`config.mk`:
```
export PLATFORM = ihp-sg13g2
export DESIGN_NAME = unsigned_sqrt_core_flat
export DESIGN_NICKNAME = d
export VERILOG_FILES = /design/src/rtl/cva5_types.sv /design/src/rtl/unsigned_sqrt_interface.sv /design/src/rtl/sqrt_step.sv /design/src/rtl/unsigned_sqrt_core.sv /design/src/flat_wrapper.sv
export SDC_FILE = /design/constraint.sdc
export NUM_CORES = 1
export LEC_CHECK = 0
export BUFFER_PORTS_ARGS = -buffer_cell sg13g2_buf_2
export CORE_ASPECT_RATIO = 2
export CORE_MARGIN = 22
export CORE_UTILIZATION = 60
export DETAILED_ROUTE_END_ITERATION = 16
export PLACE_DENSITY = 0.85
export SLEW_MARGIN = 20
export SYNTH_ARGS = -nofsm -noshare
export SYNTH_HDL_FRONTEND = slang
export SYNTH_HIERARCHICAL = 1
export SYNTH_SLANG_ARGS = --single-unit
```
`constraint.sdc`:
```
create_clock -name clk -period 2.6 [get_ports clk]
set_input_delay 0.39 -clock clk [delete_from_list [all_inputs] [get_ports clk]]
set_output_delay 0.39 -clock clk [all_outputs]
set_load 0.01 [all_outputs]
```
`src/rtl/cva5_types.sv`:
```
// Shared types and constants for the unsigned square-root core.
// Holds the FSM state enum and the iteration-count helpers.
package cva5_types;

    localparam int SQRT_DATA_WIDTH = 32;
    localparam int SQRT_ITERATIONS = SQRT_DATA_WIDTH / 2;

    typedef enum logic {
        SQRT_IDLE = 1'b0,
        SQRT_BUSY = 1'b1
    } sqrt_state_t;

    // One result bit is produced per iteration.
    function automatic int sqrt_iterations(input int data_width);
        return data_width / 2;
    endfunction

endpackage

```
`src/rtl/unsigned_sqrt_interface.sv`:
```
// Request/response bundle for the square-root core.
// sqrt modport: start/radicand in, done/result/remainder out.
interface unsigned_sqrt_interface #(
    parameter int DATA_WIDTH = 32
);

    logic                  start;
    logic [DATA_WIDTH-1:0] radicand;
    logic                  done;
    logic [DATA_WIDTH-1:0] result;
    logic [DATA_WIDTH-1:0] remainder;

    modport sqrt (
        input  start,
        input  radicand,
        output done,
        output result,
        output remainder
    );

    modport requester (
        output start,
        output radicand,
        input  done,
        input  result,
        input  remainder
    );

endinterface

```
`src/rtl/sqrt_step.sv`:
```
// One combinational restoring square-root step.
// Ports: rem/root/bits in, rem_next/root_next out.
module sqrt_step
    import cva5_types::*;
#(
    parameter int DATA_WIDTH = 32
) (
    input  logic [DATA_WIDTH/2+1:0] rem,
    input  logic [DATA_WIDTH/2-1:0] root,
    input  logic [1:0]              bits,
    output logic [DATA_WIDTH/2+1:0] rem_next,
    output logic [DATA_WIDTH/2-1:0] root_next
);

    localparam int HW = DATA_WIDTH / 2;

    logic [HW+1:0] shifted;
    logic [HW+1:0] trial;
    logic [HW+2:0] diff;
    logic          fits;

    always_comb begin
        shifted   = (rem << 2) | {{HW{1'b0}}, bits};
        trial     = {root, 2'b01};
        // Extra top bit acts as the borrow of the trial subtraction.
        diff      = {1'b0, shifted} - {1'b0, trial};
        fits      = ~diff[HW+2];
        rem_next  = fits ? diff[HW+1:0] : shifted;
        root_next = (root << 1) | {{(HW-1){1'b0}}, fits};
    end

endmodule

```
`src/rtl/unsigned_sqrt_core.sv`:
```
// Iterative unsigned integer square root, one result bit per cycle.
// Ports: clk, rst (async active-low), sqrt (interface, sqrt modport).
module unsigned_sqrt_core
    import cva5_types::*;
#(
    parameter int DATA_WIDTH = 32
) (
    input logic                  clk,
    input logic                  rst,
    unsigned_sqrt_interface.sqrt sqrt
);

    localparam int HW    = DATA_WIDTH / 2;
    localparam int ITERS = sqrt_iterations(DATA_WIDTH);
    localparam int CW    = (ITERS > 1) ? $clog2(ITERS) : 1;

    sqrt_state_t           state;
    logic [DATA_WIDTH-1:0] rad_q;
    logic [HW+1:0]         rem_q;
    logic [HW+1:0]         rem_next;
    logic [HW-1:0]         root_q;
    logic [HW-1:0]         root_next;
    logic [CW-1:0]         count_q;
    logic                  last_step;
    logic                  done_q;
    logic [DATA_WIDTH-1:0] result_q;
    logic [DATA_WIDTH-1:0] remainder_q;

    assign last_step = (count_q == CW'(ITERS - 1));

    sqrt_step #(
        .DATA_WIDTH(DATA_WIDTH)
    ) u_step (
        .rem      (rem_q),
        .root     (root_q),
        .bits     (rad_q[DATA_WIDTH-1 -: 2]),
        .rem_next (rem_next),
        .root_next(root_next)
    );

    always_ff @(posedge clk or negedge rst) begin
        if (!rst) begin
            state       <= SQRT_IDLE;
            rad_q       <= '0;
            rem_q       <= '0;
            root_q      <= '0;
            count_q     <= '0;
            done_q      <= 1'b0;
            result_q    <= '0;
            remainder_q <= '0;
        end else begin
            done_q <= 1'b0;
            unique case (state)
                SQRT_IDLE: begin
                    if (sqrt.start) begin
                        rad_q   <= sqrt.radicand;
                        rem_q   <= '0;
                        root_q  <= '0;
                        count_q <= '0;
                        state   <= SQRT_BUSY;
                    end
                end
                SQRT_BUSY: begin
                    rem_q  <= rem_next;
                    root_q <= root_next;
                    rad_q  <= rad_q << 2;
                    if (last_step) begin
                        count_q     <= '0;
                        state       <= SQRT_IDLE;
                        done_q      <= 1'b1;
                        result_q    <= DATA_WIDTH'(root_next);
                        remainder_q <= DATA_WIDTH'(rem_next);
                    end else begin
                        count_q <= count_q + CW'(1);
                    end
                end
                default: state <= SQRT_IDLE;
            endcase
        end
    end

    assign sqrt.done      = done_q;
    assign sqrt.result    = result_q;
    assign sqrt.remainder = remainder_q;

endmodule
```
`src/flat_wrapper.sv`:
```
// flat-port wrapper written by rule: the top's interface ports become plain ports
module unsigned_sqrt_core_flat import cva5_types::*;
#(
    parameter int DATA_WIDTH = 32
)
  (clk, rst, sqrt_start, sqrt_radicand, sqrt_done, sqrt_result, sqrt_remainder);
  unsigned_sqrt_interface #(.DATA_WIDTH(DATA_WIDTH)) sqrt_i ();
  input logic clk;
  input logic rst;
  input wire logic [$bits(sqrt_i.start)-1:0] sqrt_start;
  input wire logic [$bits(sqrt_i.radicand)-1:0] sqrt_radicand;
  output wire logic [$bits(sqrt_i.done)-1:0] sqrt_done;
  output wire logic [$bits(sqrt_i.result)-1:0] sqrt_result;
  output wire logic [$bits(sqrt_i.remainder)-1:0] sqrt_remainder;
  assign sqrt_i.start = sqrt_start;
  assign sqrt_i.radicand = sqrt_radicand;
  assign sqrt_done = sqrt_i.done;
  assign sqrt_result = sqrt_i.result;
  assign sqrt_remainder = sqrt_i.remainder;
  unsigned_sqrt_core #(.DATA_WIDTH(DATA_WIDTH)) u_core (.clk(clk), .rst(rst), .sqrt(sqrt_i));
endmodule
```
`ihp-sg13g2_excerpts/config.mk`:
```
# From ihp-sg13g2/config.mk (excerpt)
# A value set with ?= is a default, which the design's own settings replace.
export DONT_USE_CELLS += \
sg13g2_lgcp_1 \
sg13g2_sighold \
sg13g2_slgcp_1 \
sg13g2_dfrbp_2
export IO_PLACER_V ?= Metal2
export IO_PLACER_H ?= Metal3
export MIN_ROUTING_LAYER    ?= Metal2
export MAX_ROUTING_LAYER    ?= Metal5
```
`ihp-sg13g2_excerpts/tech.lef`:
```
# From ihp-sg13g2/lef/sg13g2_tech.lef (excerpt)
LAYER Metal1
  TYPE ROUTING ;
  DIRECTION HORIZONTAL ;
  PITCH 0.42 ;
  WIDTH 0.16 ;
END Metal1
LAYER Metal2
  TYPE ROUTING ;
  DIRECTION VERTICAL ;
  PITCH 0.48 ;
  WIDTH 0.20 ;
END Metal2
LAYER Metal3
  TYPE ROUTING ;
  DIRECTION HORIZONTAL ;
  PITCH 0.42 ;
  WIDTH 0.20 ;
END Metal3
LAYER Metal4
  TYPE ROUTING ;
  DIRECTION VERTICAL ;
  PITCH 0.48 ;
  WIDTH 0.20 ;
END Metal4
LAYER Metal5
  TYPE ROUTING ;
  DIRECTION HORIZONTAL ;
  PITCH 0.42 ;
  WIDTH 0.20 ;
END Metal5
# From ihp-sg13g2/lef/sg13g2_stdcell.lef (excerpt)
SITE CoreSite
  CLASS CORE ;
  SIZE 0.48 BY 3.78 ;
END CoreSite
```
`ihp-sg13g2_excerpts/setRC.tcl`:
```
# From ihp-sg13g2/setRC.tcl (excerpt)
# Resistance in kohm and capacitance in pF, per um of wire. Final timing uses extracted values instead.
set_layer_rc -layer Metal2 -resistance 2.53519E-03 -capacitance 1.69121E-04
set_layer_rc -layer Metal3 -resistance 1.54329E-03 -capacitance 1.82832E-04
set_layer_rc -layer Metal4 -resistance 6.31424E-04 -capacitance 1.66454E-04
set_layer_rc -layer Metal5 -resistance 6.84051E-04 -capacitance 8.57431E-05
set_wire_rc -signal -resistance 2.07259E-03 -capacitance 1.73072E-04
set_wire_rc -clock -resistance 2.48603E-03 -capacitance 1.44812E-04
```
`ihp-sg13g2_excerpts/cells.lib`:
```
/* Parts of the Liberty data used for synthesis and timing (excerpt, values as in the source).
   Cells: for some kinds of gate, the type with the most total area after synthesis of run 1. It
   also covers part of the worst setup path after synthesis of run 1. Delay tables are given for
   some arcs of that path, cut to the rows and columns near its slews and loads. Of an arc's
   conditions, only those that set its delay on the path are kept. Other cells, attributes and
   tables are omitted. */
/* ihp-sg13g2/lib/sg13g2_stdcell_typ_1p20V_25C.lib */
library (sg13g2_stdcell_typ_1p20V_25C) {
  delay_model : table_lookup;
  capacitive_load_unit (1,pf);
  leakage_power_unit : "1pW";
  time_unit : "1ns";
  voltage_unit : "1V";
  nom_temperature : 25;
  nom_voltage : 1.2;
  operating_conditions (sg13g2_stdcell_typ_1p20V_25C) {
    process : 1;
    temperature : 25;
    voltage : 1.2;
  }
  lu_table_template (TIMING_DELAY_7x7ds1) {
    variable_1 : input_net_transition;
    variable_2 : total_output_net_capacitance;
  }
  cell (sg13g2_a221oi_1) {
    area : 14.5152;
    pin (Y) {
      direction : "output";
      function : "!((A1*A2)+(B1*B2)+C1)";
      timing () {
        related_pin : "B2";
        timing_sense : negative_unate;
        timing_type : combinational;
        when : "(A1 * !A2 * B1 * !C1)";
        cell_rise (TIMING_DELAY_7x7ds1) {
          index_1 ("0.0186, 0.0966");
          index_2 ("0.001, 0.0234");
          values ( \
            "0.107336, 0.3069", \
            "0.136267, 0.33759" \
          );
        }
      }
    }
    pin (A1) {
      direction : "input";
      capacitance : 0.00296655;
    }
    pin (A2) {
      direction : "input";
      capacitance : 0.00300247;
    }
    pin (B1) {
      direction : "input";
      capacitance : 0.00292453;
    }
    pin (B2) {
      direction : "input";
      capacitance : 0.00302059;
    }
    pin (C1) {
      direction : "input";
      capacitance : 0.0028559;
    }
  }
  cell (sg13g2_a22oi_1) {
    area : 10.8486;
    cell_leakage_power : 138.865;
    pin (Y) {
      direction : "output";
      function : "!((A1*A2)+(B1*B2))";
    }
    pin (A1) {
      direction : "input";
      capacitance : 0.00310361;
    }
    pin (A2) {
      direction : "input";
      capacitance : 0.00309569;
    }
    pin (B1) {
      direction : "input";
      capacitance : 0.00303787;
    }
    pin (B2) {
      direction : "input";
      capacitance : 0.00301539;
    }
  }
  cell (sg13g2_buf_1) {
    area : 7.2576;
    cell_leakage_power : 110.317;
    pin (X) {
      direction : "output";
      function : "A";
    }
    pin (A) {
      direction : "input";
      capacitance : 0.00226339;
    }
  }
  cell (sg13g2_buf_4) {
    area : 14.5152;
    pin (X) {
      direction : "output";
      function : "A";
      timing () {
        related_pin : "A";
        timing_sense : positive_unate;
        timing_type : combinational;
        cell_rise (TIMING_DELAY_7x7ds1) {
          index_1 ("0.0186, 0.0966");
          index_2 ("0.001, 0.0936");
          values ( \
            "0.0708627, 0.146472", \
            "0.112562, 0.189354" \
          );
        }
      }
    }
    pin (A) {
      direction : "input";
      capacitance : 0.00370215;
    }
  }
  cell (sg13g2_dfrbpq_1) {
    area : 48.9888;
    cell_leakage_power : 510.516;
    pin (Q) {
      direction : "output";
      function : "IQ";
      timing () {
        related_pin : "CLK";
        timing_sense : non_unate;
        timing_type : rising_edge;
        cell_rise (TIMING_DELAY_7x7ds1) {
          index_1 ("0.0186, 0.0966");
          index_2 ("0.001, 0.0234");
          values ( \
            "0.156312, 0.221556", \
            "0.193883, 0.259702" \
          );
        }
      }
    }
    pin (CLK) {
      direction : "input";
      capacitance : 0.00276968;
    }
    pin (D) {
      direction : "input";
      capacitance : 0.00141962;
    }
    pin (RESET_B) {
      direction : "input";
      capacitance : 0.00508666;
    }
    ff (IQ,IQN) {
      clear : "RESET_B'";
      clocked_on : "CLK";
      next_state : "D";
    }
  }
  cell (sg13g2_inv_1) {
    area : 5.4432;
    pin (Y) {
      direction : "output";
      function : "!(A)";
      timing () {
        related_pin : "A";
        timing_sense : negative_unate;
        timing_type : combinational;
        cell_fall (TIMING_DELAY_7x7ds1) {
          index_1 ("0.0186, 0.0966");
          index_2 ("0.001, 0.0234");
          values ( \
            "0.0198838, 0.0721482", \
            "0.0396842, 0.11785" \
          );
        }
      }
    }
    pin (A) {
      direction : "input";
      capacitance : 0.00286745;
    }
  }
  cell (sg13g2_mux2_1) {
    area : 18.144;
    cell_leakage_power : 246.339;
    pin (X) {
      direction : "output";
      function : "(!S*A0)+(S*A1)";
    }
    pin (A0) {
      direction : "input";
      capacitance : 0.00278055;
    }
    pin (A1) {
      direction : "input";
      capacitance : 0.00288461;
    }
    pin (S) {
      direction : "input";
      capacitance : 0.00505031;
    }
  }
  cell (sg13g2_o21ai_1) {
    area : 9.072;
    cell_leakage_power : 126.64;
    pin (Y) {
      direction : "output";
      function : "!((A1+A2)*B1)";
      timing () {
        related_pin : "A1";
        timing_sense : negative_unate;
        timing_type : combinational;
        cell_fall (TIMING_DELAY_7x7ds1) {
          index_1 ("0.0966, 0.174, 0.3294, 0.6408");
          index_2 ("0.001, 0.0234");
          values ( \
            "0.0732122, 0.176555", \
            "0.089886, 0.206298", \
            "0.11147, 0.254549", \
            "0.137592, 0.328458" \
          );
        }
      }
    }
    pin (A1) {
      direction : "input";
      capacitance : 0.00337155;
    }
    pin (A2) {
      direction : "input";
      capacitance : 0.0033406;
    }
    pin (B1) {
      direction : "input";
      capacitance : 0.00320963;
    }
  }
}
```
* After elaboration in Yosys (flattened, before gate mapping)
Index checks and enable logic that the tools add are counted.
** Word-level totals
- Bits in read-only memories :: 0
- Output and inout bits :: 65
- Bits in registers :: 104
- Latch bits :: 0
- Memory bits (writable) :: 0
- Bits of input ports :: 35
- Memories kept :: 0
** Cells by class
- $add $sub $neg :: 2
- Equality and inequality tests :: 2
- Magnitude comparators :: 0
- Divide/modulo/power cells :: 0
- Reduce and logical (&&, ||, !) cells :: 1
- $mul :: 0
- Mux-type cells :: 15
- Bitwise operators :: 4
- Shift operators :: 0
** Operators with widths (number)
- $pmux 16 s2 :: 2
- $pmux 32 s2 :: 1
- $mux 16 :: 2
- $mux 32 :: 1
- $sub 18x18->19 :: 1
- $mux 18 :: 1
- $or 18x2->18 :: 1
- $or 16x1->16 :: 1
- $mux 4 :: 2
- $pmux 4 s2 :: 1
- $add 4x1->4 const B :: 1
- $eq 4x4->1 const B :: 1
- $mux 1 :: 4
- $ne 2x2->1 const B :: 1
- $not 1->1 :: 2
- $pmux 1 s2 :: 1
- $reduce_and 2->1 :: 1

* Longest topological paths before layout
Gate-level depths: netlist of run 1.
- Word-level depth :: 5
- Gate-level depth with buffers :: 14
- Gate-level depth less buffers :: 11

* Modules after synthesis
The synthesis of run 1 kept the hierarchy.
** By module, submodules not included
- unsigned_sqrt_core :: seq. area each 5192.8 um^2, times used 1, cells each 410, area an instance 8208.9 um^2
- sqrt_step :: seq. area each 0.0 um^2, times used 1, cells each 184, area an instance 1870.5 um^2

* Worst setup path after synthesis of run 1
Ideal clock, no wire load.
- Path kind :: reg2reg
- Start point :: reg u_core.rad_q[30]
- End point :: reg u_core.rem_q[8]
- Setup slack :: 0.781 ns
- Data required time :: 2.482 ns
- Arrival time :: 1.700 ns
- Period minus slack after synthesis :: 1.819 ns
- Library setup time :: 0.118 ns
- Cell stages (with the launch flop) :: 13
- Cell sequence :: dfrbpq_1 o21ai_1 a221oi_1 o21ai_1 a21o_2 a221oi_1 o21ai_1 o21ai_1 buf_4 nand4_1 xnor2_1 a22oi_1 inv_1
** Between the ends
- Cells in the longest elaborated chain, start to end :: 4
** Ends and longest elaborated chain
- from (decl) :: line unsigned_sqrt_core.sv:18 : logic [DATA_WIDTH-1:0] rad_q;
- from (signal assigned) :: line unsigned_sqrt_core.sv:56 : rad_q <= sqrt.radicand;
- from (signal assigned) :: line unsigned_sqrt_core.sv:66 : rad_q <= rad_q << 2;
- $or 18x2->18 :: line sqrt_step.sv:23 : shifted = (rem << 2) | {{HW{1'b0}}, bits};
- $sub 18x18->19 :: line sqrt_step.sv:26 : diff = {1'b0, shifted} - {1'b0, trial};
- $mux 18 :: line sqrt_step.sv:28 : rem_next = fits ? diff[HW+1:0] : shifted;
- via u_core.rem_next[8] :: line unsigned_sqrt_core.sv:20 : logic [HW+1:0] rem_next;
- $pmux 16 s2 :: line unsigned_sqrt_core.sv:53 : unique case (state)
- to (signal assigned) :: line unsigned_sqrt_core.sv:64 : rem_q <= rem_next;
- to (decl) :: line unsigned_sqrt_core.sv:19 : logic [HW+1:0] rem_q;
The timed path passes the listed nets, and every way through them passes these cells.
A chain may end at the register's enable or synchronous reset.

* Worst setup path after layout of run 1
- Start point :: reg u_core.rad_q[30]
- End point :: reg u_core.rem_q[1]
Same word-level chain as after synthesis.

* Use of the excerpt's cells after synthesis of run 1
** Cells by type
- dfrbpq_1 :: number 106, area of all instances 5192.8 um^2
- mux2_1 :: number 29, area of all instances 526.2 um^2
- buf_1 :: number 61, area of all instances 442.7 um^2
- o21ai_1 :: number 46, area of all instances 417.3 um^2
- a22oi_1 :: number 38, area of all instances 412.2 um^2
- inv_1 :: number 53, area of all instances 288.5 um^2
- a221oi_1 :: number 11, area of all instances 159.7 um^2
- buf_4 :: number 2, area of all instances 29.0 um^2
- types not in the excerpt (26) :: number 248, area of all instances 2610.9 um^2
- all cells :: number 594, area of all instances 10079.4 um^2

* Slew, load and delay along the worst setup path after synthesis of run 1
Ideal clock, no wire load.
** Start of the path
- Path kind :: reg2reg
- Clock arrival at the launching flip-flop :: 0.0000 ns
** Arcs
- dfrbpq_1 :: timing arc CLK -> Q, edges rise -> rise, slew at the input 0.0000 ns, load 0.0207 pF, cell delay 0.2046 ns
- o21ai_1 :: timing arc A2 -> Y, edges rise -> fall, slew at the input 0.0927 ns, load 0.0060 pF, cell delay 0.0848 ns
- a221oi_1 :: timing arc B2 -> Y, edges fall -> rise, slew at the input 0.0604 ns, load 0.0100 pF, cell delay 0.2034 ns
- o21ai_1 :: timing arc A2 -> Y, edges rise -> fall, slew at the input 0.1938 ns, load 0.0144 pF, cell delay 0.1527 ns
- a21o_2 :: timing arc A2 -> X, edges fall -> fall, slew at the input 0.1111 ns, load 0.0148 pF, cell delay 0.1856 ns
- a221oi_1 :: timing arc A1 -> Y, edges fall -> rise, slew at the input 0.0486 ns, load 0.0090 pF, cell delay 0.1899 ns
- o21ai_1 :: timing arc A1 -> Y, edges rise -> fall, slew at the input 0.1816 ns, load 0.0092 pF, cell delay 0.1339 ns
- o21ai_1 :: timing arc B1 -> Y, edges fall -> rise, slew at the input 0.0896 ns, load 0.0039 pF, cell delay 0.0600 ns
- buf_4 :: timing arc A -> X, edges rise -> rise, slew at the input 0.0793 ns, load 0.0378 pF, cell delay 0.1337 ns
- nand4_1 :: timing arc A -> Y, edges rise -> fall, slew at the input 0.0558 ns, load 0.0051 pF, cell delay 0.1028 ns
- xnor2_1 :: timing arc B -> Y, edges fall -> fall, slew at the input 0.0979 ns, load 0.0059 pF, cell delay 0.1247 ns
- a22oi_1 :: timing arc A2 -> Y, edges fall -> rise, slew at the input 0.0600 ns, load 0.0029 pF, cell delay 0.0887 ns
- inv_1 :: timing arc A -> Y, edges rise -> fall, slew at the input 0.0742 ns, load 0.0014 pF, cell delay 0.0354 ns
** End of the path
- Arrival time :: 1.7002 ns
- Data required time :: 2.4815 ns
- Setup slack :: 0.7813 ns

==> parameters.txt, run 1 <==
Parameter                              Value

Outcome
  Outcome    finished with violations
  Violations in the final reports    fanout limit

Power
  Power consumption    a little under 8 mW
  Max VDD drop    0.007145 V
  Power per standard cell area    around 680 nW/um^2
  Standby leakage power    about 410 nW

Drt
  Detailed-routing wirelength on Metal2    ~10000 um
  Metal3 wire length    ~6800 um
  Mean number of vias per cell    6.043
  DR DRC count    0
  DRT Pass-1 Iters    4
  Routed wire length per instance    ~25 um
  Overall routed net length    17390 um
  Via count    4206
  Antenna Nets Post-Route    0
  Iter 0 DRT Violations    approximately 280
  Metal4 Wirelength    646 um

Timing
  Final count of negative-setup-slack endpoints    0
  Final-report hold violation count    0
  Largest clock skew in the final design    between 0.01 and 0.015 ns
  Rel. slew slack    between 80 and 90%
  Post-route minimum period    2.349 ns
  Count of final max-slew check failures    0
  Transition time at the pin with the least slew margin    ~0.31 ns
  Setup tns final    0 ns
  Setup repair after global routing missed its margin    no
  Final critical-path share of the clock period    90.34%
  Fmax    roughly 0.43 GHz
  Number of max-fanout violations in the final report    1

Place
  Post-DP HPWL    around 13000 um
  Final Wtd Congestion    about 0.52
  Port Buffer Count    69

Worst setup path
  Worst endpoint data arrival time    roughly 2.5 ns
  Kind of critical path    reg -> reg
  Kind of start point of the critical path    flop
  Worst Path Max Fanout    6
  Kind of capture point of the worst setup path    flop
  Worst Path Required    between 2 and 3 ns

Clock network
  Worst skew pair latency    about 0.30 ns
  Clock input transition at the sequential cells of the worst setup and hold paths    roughly 0.030 ns
  Total CTS buffers    17
  CTS tree    built
  Clock sink count    ~100
  Clock tree buffer depth    2
  Post-CTS sizing    0
  H-tree lvl count    4
  Root buffer cell    buf_8

Global routing
  Initial antenna violation count    0
  Global-route congestion overflow total    0
  Global-route wire length before repair    around 27000 um
  Total GRT Usage    8.071%
  Vias in the first global route    approximately 4200
  Maximum number of pins on one net before global-route repair    17

Synth
  Netlist area before placement    ~10000 um^2
  Number of instances in the synthesized netlist    a little under 600
  Total of warnings raised by yosys    5
  Post-synthesis area per instance    16.92 um^2

Floorplanning
  Placeable Area    around 16000 um^2
  Std-Cell Rows    between 40 and 50
  I/O pins    100
  Tap cells    0
  X dimension of the die    about 140 um
  Initial cell density of the core    60.45%
  Area of the die    30540 um^2
  Die extent in y    between 200 and 250 um

Finish
  Filler cells    757
  Synthesis-to-finish area growth    13.17%
  Count of nets after finishing    725
  Share of post-route cells with drive strength above 1    roughly 15%
  Antenna diode count    0

Hold path
  Class of the tightest hold or removal check    in -> reg

Run
  Number of maximum-capacitance violations    0
## repair_timing
item,CTS,global route
hold buffers,0,0
setup buffers,0,3
setup endpoints to repair,0,3
## power breakdown
part / switching (mW) / total, mW / internal, mW
clock network: 0.455 / 1.39 / 0.931
logic: 1.44 / 2.71 / 1.27
registers: 0.387 / 3.60 / 3.21
total: 2.28 / 7.70 / 5.42
## critical path, cell delays in order, from the launching register on
cell and delay (ns):
dfrbpq_1 0.24, o21ai_1 0.11, a221oi_1 0.26, o21ai_1 0.18, a21o_2 0.20, a221oi_1 0.23, nor3_1 0.09, o21ai_1 0.19
buf_1 0.20, buf_1 0.16, nand2b_1 0.08, xnor2_1 0.12, a22oi_1 0.10, inv_1 0.05
## registers in the layout (all words and copies together) (netlist names)
signal                 count
u_core/count_q             4
u_core/root_q             16
u_core/sqrt.done           1
u_core/sqrt.remainder     18
u_core/sqrt.result        16
u_core/rem_q              16
u_core/rad_q              32
u_core/state               1
## metal layers
layer	global-route usage (%)	share of wire, %
Metal5	0	0
Metal4	0.1224	3.7
Metal3	10.88	39
Metal2	22.65	57
## cell type report
cell class,count,area [um^2],area share [%]
clock inverters,8,43.55,0.3867
tie cells,30,217.7,1.934
repair buffers,129,1061,9.426
inverters,53,292.1,2.594
flip-flops and latches,104,5095,45.25
multi-input cells,355,3801,33.76
clock buffers,17,749.3,6.655
## placed cells by master (no fill, tap or decap), types with 8 or more instances in the layout
master / n
and2_1: 33
o21ai_1: 46
buf_1: 60
buf_2: 69
xnor2_1: 24
tielo: 30
nor2_1: 12
nand2_2: 8
nand3_1: 8
inv_1: 59
nor2b_1: 11
a221oi_1: 11
dfrbpq_1: 104
xor2_1: 9
nand2b_1: 13
a21oi_1: 43
a22oi_1: 36
nand2_1: 50
mux2_1: 29
buf_16: 16
## through the flow
step                      instance area, um^2  util (%)  hold slack [ns]  setup slack [ns]  instances
after floorplan                         10160         -           0.2624            0.7813        617
after global routing                    11260     68.41           0.2595           0.04307        696
final                                   11260     68.41           0.2657            0.2513        696
after detailed placement                10450     63.46           0.2818            0.2577        668
after CTS                               11240     68.28           0.2434            0.2187        693
after global placement                  10450     63.46           0.2687            0.4278        668
## worst paths after layout
kind                            cells after the start              from  slack, ns                  endpoint
worst max-delay path                               13  u_core/rad_q[30]       0.25           u_core/rem_q[1]
worst min-delay path                                3  sqrt_radicand[0]       0.27           u_core/rad_q[0]
worst max register to register                     13  u_core/rad_q[30]       0.25           u_core/rem_q[1]
worst min register to register                      2   u_core/rad_q[5]       0.29           u_core/rad_q[7]
max in group asynchronous                           4               rst       1.53  u_core/sqrt.remainder[2]
min in group asynchronous                           1               rst       0.33    u_core/sqrt.result[11]
Note: power is estimated with default switching activity, not from simulation.
==> run 2, diff against run 1 <==
--- a/config.mk
+++ b/config.mk
@@ -6,10 +6,10 @@
 export NUM_CORES = 1
 export LEC_CHECK = 0
-export BUFFER_PORTS_ARGS = -buffer_cell sg13g2_buf_2
 export CORE_ASPECT_RATIO = 2
 export CORE_MARGIN = 22
 export CORE_UTILIZATION = 60
 export DETAILED_ROUTE_END_ITERATION = 16
-export PLACE_DENSITY = 0.85
+export DONT_BUFFER_PORTS = 1
+export PLACE_DENSITY = 0.78
 export SLEW_MARGIN = 20
 export SYNTH_ARGS = -nofsm -noshare
==> constraint.sdc (replaced) <==
create_clock -name clk -period 2.6 [get_ports clk]
set_input_delay 0.13 -clock clk [delete_from_list [all_inputs] [get_ports clk]]
set_output_delay 0.13 -clock clk [all_outputs]
set_load 0.01 [all_outputs]
==> parameters.txt, run 2 (synthesis results as in run 1) <==
Parameter                              Value

Global routing
  Global-route wire length before repair    between 20000 and 25000 um
  Initial antenna violation count    0
  Global-route congestion overflow total    0
  Maximum number of pins on one net before global-route repair    85
  Total GRT Usage    7.347%
  Vias in the first global route    between 3000 and 4000

Finish
  Most common cell after layout, fill and taps aside    dfrbpq_1
  Number of flip-flops under the largest register name    32
  Most flop-heavy register    u_core/rad_q
  Share of post-route cells with drive strength above 1    approximately 5.9%
  Synthesis-to-finish area growth    7.969%
  Filler cells    roughly 810
  Commonest cells after routing, fill and taps aside    104 x dfrbpq_1, 59 x inv_1, 50 x nand2_1, 46 x o21ai_1, 43 x a21oi_1
  Count of nets after finishing    about 650
  Antenna diode count    0

Timing
  Number of max-fanout violations in the final report    1
  Largest clock skew in the final design    approximately 0.0097 ns
  Count of final max-slew check failures    0
  Minimum hold slack    -0.05087 ns
  Final count of negative-setup-slack endpoints    0
  Final-report hold violation count    66
  Fmax    0.4540 GHz
  Final critical-path share of the clock period    a little over four fifths
  Post-route minimum period    2.203 ns
  Setup repair after global routing missed its margin    no
  Rel. slew slack    approximately 87%
  Setup tns final    0 ns
  Transition time at the pin with the least slew margin    around 0.33 ns

Worst setup path
  Stage delay of the slowest cell on the critical path    between 0.2 and 0.3 ns
  Kind of capture point of the worst setup path    flop
  Reg2reg start    u_core/rad_q[31]
  Worst Path Required    around 2.8 ns
  Reg2reg setup slack    ~0.40 ns
  Kind of start point of the critical path    flop
  Kind of critical path    reg -> reg
  Crit path cell chain    o21ai_1 > a221oi_1 > o21ai_1 > a21o_2 > a221oi_1 > o21ai_1 > o21ai_1 > buf_1 > nand4_1 > xnor2_1 > a22oi_1 > inv_1
  Cell repeated most along the worst path    o21ai_1
  Crit-path slowest cell    a221oi_1
  R2R depth    12
  Worst endpoint data arrival time    roughly 2.4 ns
  Worst flop-to-flop path endpoint    u_core/rem_q[8]
  Worst Path Max Fanout    5

Floorplanning
  Tap cells    0
  Placeable Area    16460 um^2
  Initial cell density of the core    between 60% and 70%
  X dimension of the die    around 140 um
  Area of the die    around 31000 um^2
  Std-Cell Rows    48
  I/O pins    100
  Die extent in y    226.1 um

Drt
  Via count    3859
  Detailed-routing wirelength on Metal2    9148 um
  Routed wire length per instance    between 20 and 30 um
  Antenna Nets Post-Route    0
  Overall routed net length    about 16000 um
  Mean number of vias per cell    slightly above 6
  Iter 0 DRT Violations    203
  Metal4 Wirelength    approximately 220 um
  Metal3 wire length    6779 um
  DR DRC count    0
  DRT Pass-1 Iters    5

Place
  Port Buffer Count    0
  Final Wtd Congestion    between 0.4 and 0.5
  Post-DP HPWL    about 11000 um

Outcome
  Violations in the final reports    hold timing, fanout limit
  Outcome    finished with violations

Clock network
  Worst skew pair latency    0.30 ns
  Clock sink count    between 100 and 150
  CTS tree    built
  Clock tree buffer depth    2
  Number of buffers added for setup after CTS    0
  Root buffer cell    buf_8
  H-tree lvl count    4
  Post-CTS Hold Buffers    6
  Clock input transition at the sequential cells of the worst setup and hold paths    about 0.03 ns
  Post-CTS sizing    0
  Total CTS buffers    17

Run
  Number of maximum-capacitance violations    0

Hold path
  Class of the tightest hold or removal check    in -> async
==> run 2: changes by cell type in the layout (fill, tap and decap cells not counted) <==
| cell | delta |
|---|---|
| buf_1 | -20 |
| buf_2 | -68 |
| dlygate4sd3_1 | +15 |
==> run 2: routing by layer <==
| metal | vias up | track usage, % | part of all wire, % |
|---|---|---|---|
| Metal1 | 2052 | - | - |
| Metal5 | - | 0 | 0 |
| Metal2 | 1753 | 19.51 | 57 |
| Metal4 | 0 | 0 | 1.4 |
| Metal3 | 54 | 10.84 | 42 |
==> run 2: cell type report <==
| type | count | area (um^2) | share of cell area, % |
|---|---|---|---|
| tie cells | 30 | 217.7 | 2.027 |
| repair buffers | 56 | 544.3 | 5.067 |
| clock inverters | 8 | 43.55 | 0.4053 |
| clock buffers | 17 | 749.3 | 6.975 |
| flip-flops and latches | 104 | 5095 | 47.42 |
| inverters | 53 | 292.1 | 2.719 |
| multi-input cells | 355 | 3801 | 35.38 |
==> run 2: worst max-delay path, delay by kind of cell, from the launching register on <==
family	cells	cell delay [ns]
xor+xnor	1	0.14
simple gates	1	0.15
buf+inv	2	0.23
compound gates	8	1.32
flops	1	0.24
==> run 2: metrics by stage <==
stage	instances	instance area [um^2]	setup slack, ns	util (%)
2_1_floorplan	617	10160	0.7813	-
3_3_place_gp	579	9676	0.4924	58.79
3_5_place_dp	579	9676	0.4240	58.79
4_1_cts	610	10570	0.4058	64.20
5_1_grt	623	10740	0.1638	65.27
6_report	623	10740	0.3974	65.27
==> run 2: worst max path at each step <==
stage	from	to	slack, ns	cells after the start
2_1_floorplan	u_core/rad_q[30]	u_core/rem_q[8]	0.78	12
3_3_place_gp	u_core/rad_q[31]	u_core/rem_q[8]	0.49	12
3_5_place_dp	u_core/rad_q[31]	u_core/rem_q[8]	0.42	12
4_1_cts	u_core/rad_q[31]	u_core/sqrt.remainder[1]	0.41	11
5_1_grt	u_core/rad_q[31]	u_core/rem_q[8]	0.16	12
6_report	u_core/rad_q[31]	u_core/rem_q[8]	0.40	12
Power of run 2 is left out: the tool's default activity adds up to more than one toggle a clock period on the data nets, which glitch-free logic cannot reach.
==> run 3, diff against run 2 <==
CORE_UTILIZATION = 56   (was 60)
PLACE_DENSITY = 0.76   (was 0.78)
clock period = 1.81 ns   (was 2.6 ns; I/O delays follow)
==> parameters.txt, run 3 (synthesis results as in run 1) <==
Parameter                              Value

Drt
  Mean number of vias per cell    6.349
  Routed wire length per instance    27.85 um
  DR DRC count    0
  Overall routed net length    between 20000 and 25000 um
  DRT Pass-1 Iters    5
  Antenna Nets Post-Route    0
  Via count    roughly 4700
  Iter 0 DRT Violations    380

Worst setup path
  Worst Path Max Fanout    5
  Kind of start point of the critical path    flop
  Kind of critical path    reg -> reg
  Reg2reg setup slack    -0.19 ns
  Kind of capture point of the worst setup path    flop
  Worst endpoint data arrival time    between 2 and 2.5 ns
  Worst Path Required    2.00 ns

Global routing
  Maximum number of pins on one net before global-route repair    67
  Global-route wire length before repair    roughly 32000 um
  Vias in the first global route    4480
  Initial antenna violation count    0
  Global-route congestion overflow total    0
  Total GRT Usage    8.853%

Timing
  Count of final max-slew check failures    0
  Transition time at the pin with the least slew margin    approximately 0.33 ns
  Fmax    approximately 0.50 GHz
  Setup repair after global routing missed its margin    yes
  Final count of negative-setup-slack endpoints    33
  Final critical-path share of the clock period    110.2%
  Rel. slew slack    ~87%
  Post-route minimum period    about 2 ns
  Number of max-fanout violations in the final report    1
  Minimum hold slack    -0.07326 ns
  Largest clock skew in the final design    between 0.02 and 0.03 ns
  Slack of the critical path    -0.1852 ns
  Final-report hold violation count    between 60 and 70

Clock network
  Worst skew pair latency    about 0.31 ns
  CTS tree    built
  Total CTS buffers    17
  Clock tree buffer depth    2
  Root buffer cell    buf_8
  H-tree lvl count    4
  Clock input transition at the sequential cells of the worst setup and hold paths    0.03 ns
  Clock sink count    104

Place
  Port Buffer Count    0
  Post-DP HPWL    between 10000 and 15000 um
  Placed Instances    ~630
  Dpl cell area    between 10000 and 15000 um^2
  Final Wtd Congestion    just under 0.6

Outcome
  Outcome    finished with violations
  Violations in the final reports    hold timing, fanout limit, setup timing

Hold path
  Class of the tightest hold or removal check    in -> async

Floorplanning
  Area of the die    32150 um^2
  Placeable Area    roughly 17000 um^2
  I/O pins    100
  Tap cells    0
  Die extent in y    about 230 um
  X dimension of the die    roughly 140 um
  Std-Cell Rows    49
  Initial cell density of the core    57.10%

Finish
  Filler cells    between 700 and 800
  Footprint of the multi-input gates    3836 um^2
  Antenna diode count    0
  Post-layout instance area    ~12000 um^2
  Share of post-route cells with drive strength above 1    under 10%
  Commonest cells after routing, fill and taps aside    98 x dfrbpq_1, 98 x buf_1, 59 x inv_1, 58 x dlygate4sd3_1, 47 x nand2_1
  Synthesis-to-finish area growth    20.92%
  Number of flip-flops under the largest register name    32
  Most flop-heavy register    u_core/rad_q
  Post-Layout Cell Count    734
  Storage cell area    ~5100 um^2
  Count of nets after finishing    approximately 760

Power
  Max VDD drop    just under 0.02 V
  Standby leakage power    about 440 nW
  Power per standard cell area    ~960 nW/um^2

Run
  Number of maximum-capacitance violations    0
run 3: metal layers:
metal	wire length, um	track usage, %
Metal5	0	0
Metal4	1607	0.6538
Metal3	7746	11.18
Metal2	11090	25.54
run 3: worst max-delay path: stages (launching register included):
cell	delay (ns)
dfrbpq_2	0.19
o21ai_1	0.09
a221oi_1	0.20
buf_2	0.13
o21ai_1	0.06
a21o_2	0.14
a221oi_1	0.23
nor3_1	0.10
o21ai_1	0.11
buf_2	0.13
buf_2	0.13
and2_1	0.12
xnor2_1	0.13
a22oi_1	0.10
inv_1	0.04
run 3: cell type report:
cell class,count,share of cell area [%]
sequential,104,42.44
multi-input combinational,355,31.88
timing repair buffer,167,14.85
clock buffer,17,6.228
inverter,53,2.428
tie,30,1.810
clock inverter,8,0.3619
run 3: timing repair:
action                                 CTS  global route
resized for setup                       10            10
hold buffers                            58             0
setup buffers                            9             9
setup endpoints to repair               33            35
pin swaps                               14            26
endpoints found under the hold margin   67             0
run 3: final timing paths:
check | startpoint | end | cells after the start
hold reg to reg | u_core/rad_q[22] | u_core/rad_q[24] | 2
hold / removal | rst | u_core/rad_q[26] | 0
setup / recovery | u_core/rad_q[31] | u_core/rem_q[15] | 14
min in group clk | sqrt_start | u_core/rad_q[19] | 3
setup reg to reg | u_core/rad_q[31] | u_core/rem_q[15] | 14
max in group asynchronous | rst | u_core/rem_q[12] | 4
run 3: stage by stage:
stage / util [%] / TNS, ns / power (mW) / setup slack [ns]
4_1_cts: 68.41 / -0.9831 / 11.44 / -0.08605
3_3_place_gp: 57.83 / -0.1387 / 9.015 / -0.05047
6_report: 69.04 / -3.536 / 11.53 / -0.1852
3_5_place_dp: 57.83 / -2.792 / 9.172 / -0.1656
5_1_grt: 69.04 / -7.057 / 12.22 / -0.2834
2_1_floorplan: - / 0 / 8.177 / 0.004156
run 3: power breakdown:
| part | total (mW) | switching [mW] | internal (mW) |
|---|---|---|---|
| Combinational | 4.29 | 2.21 | 2.08 |
| Clock | 2.00 | 0.662 | 1.34 |
| Sequential | 5.24 | 0.610 | 4.63 |
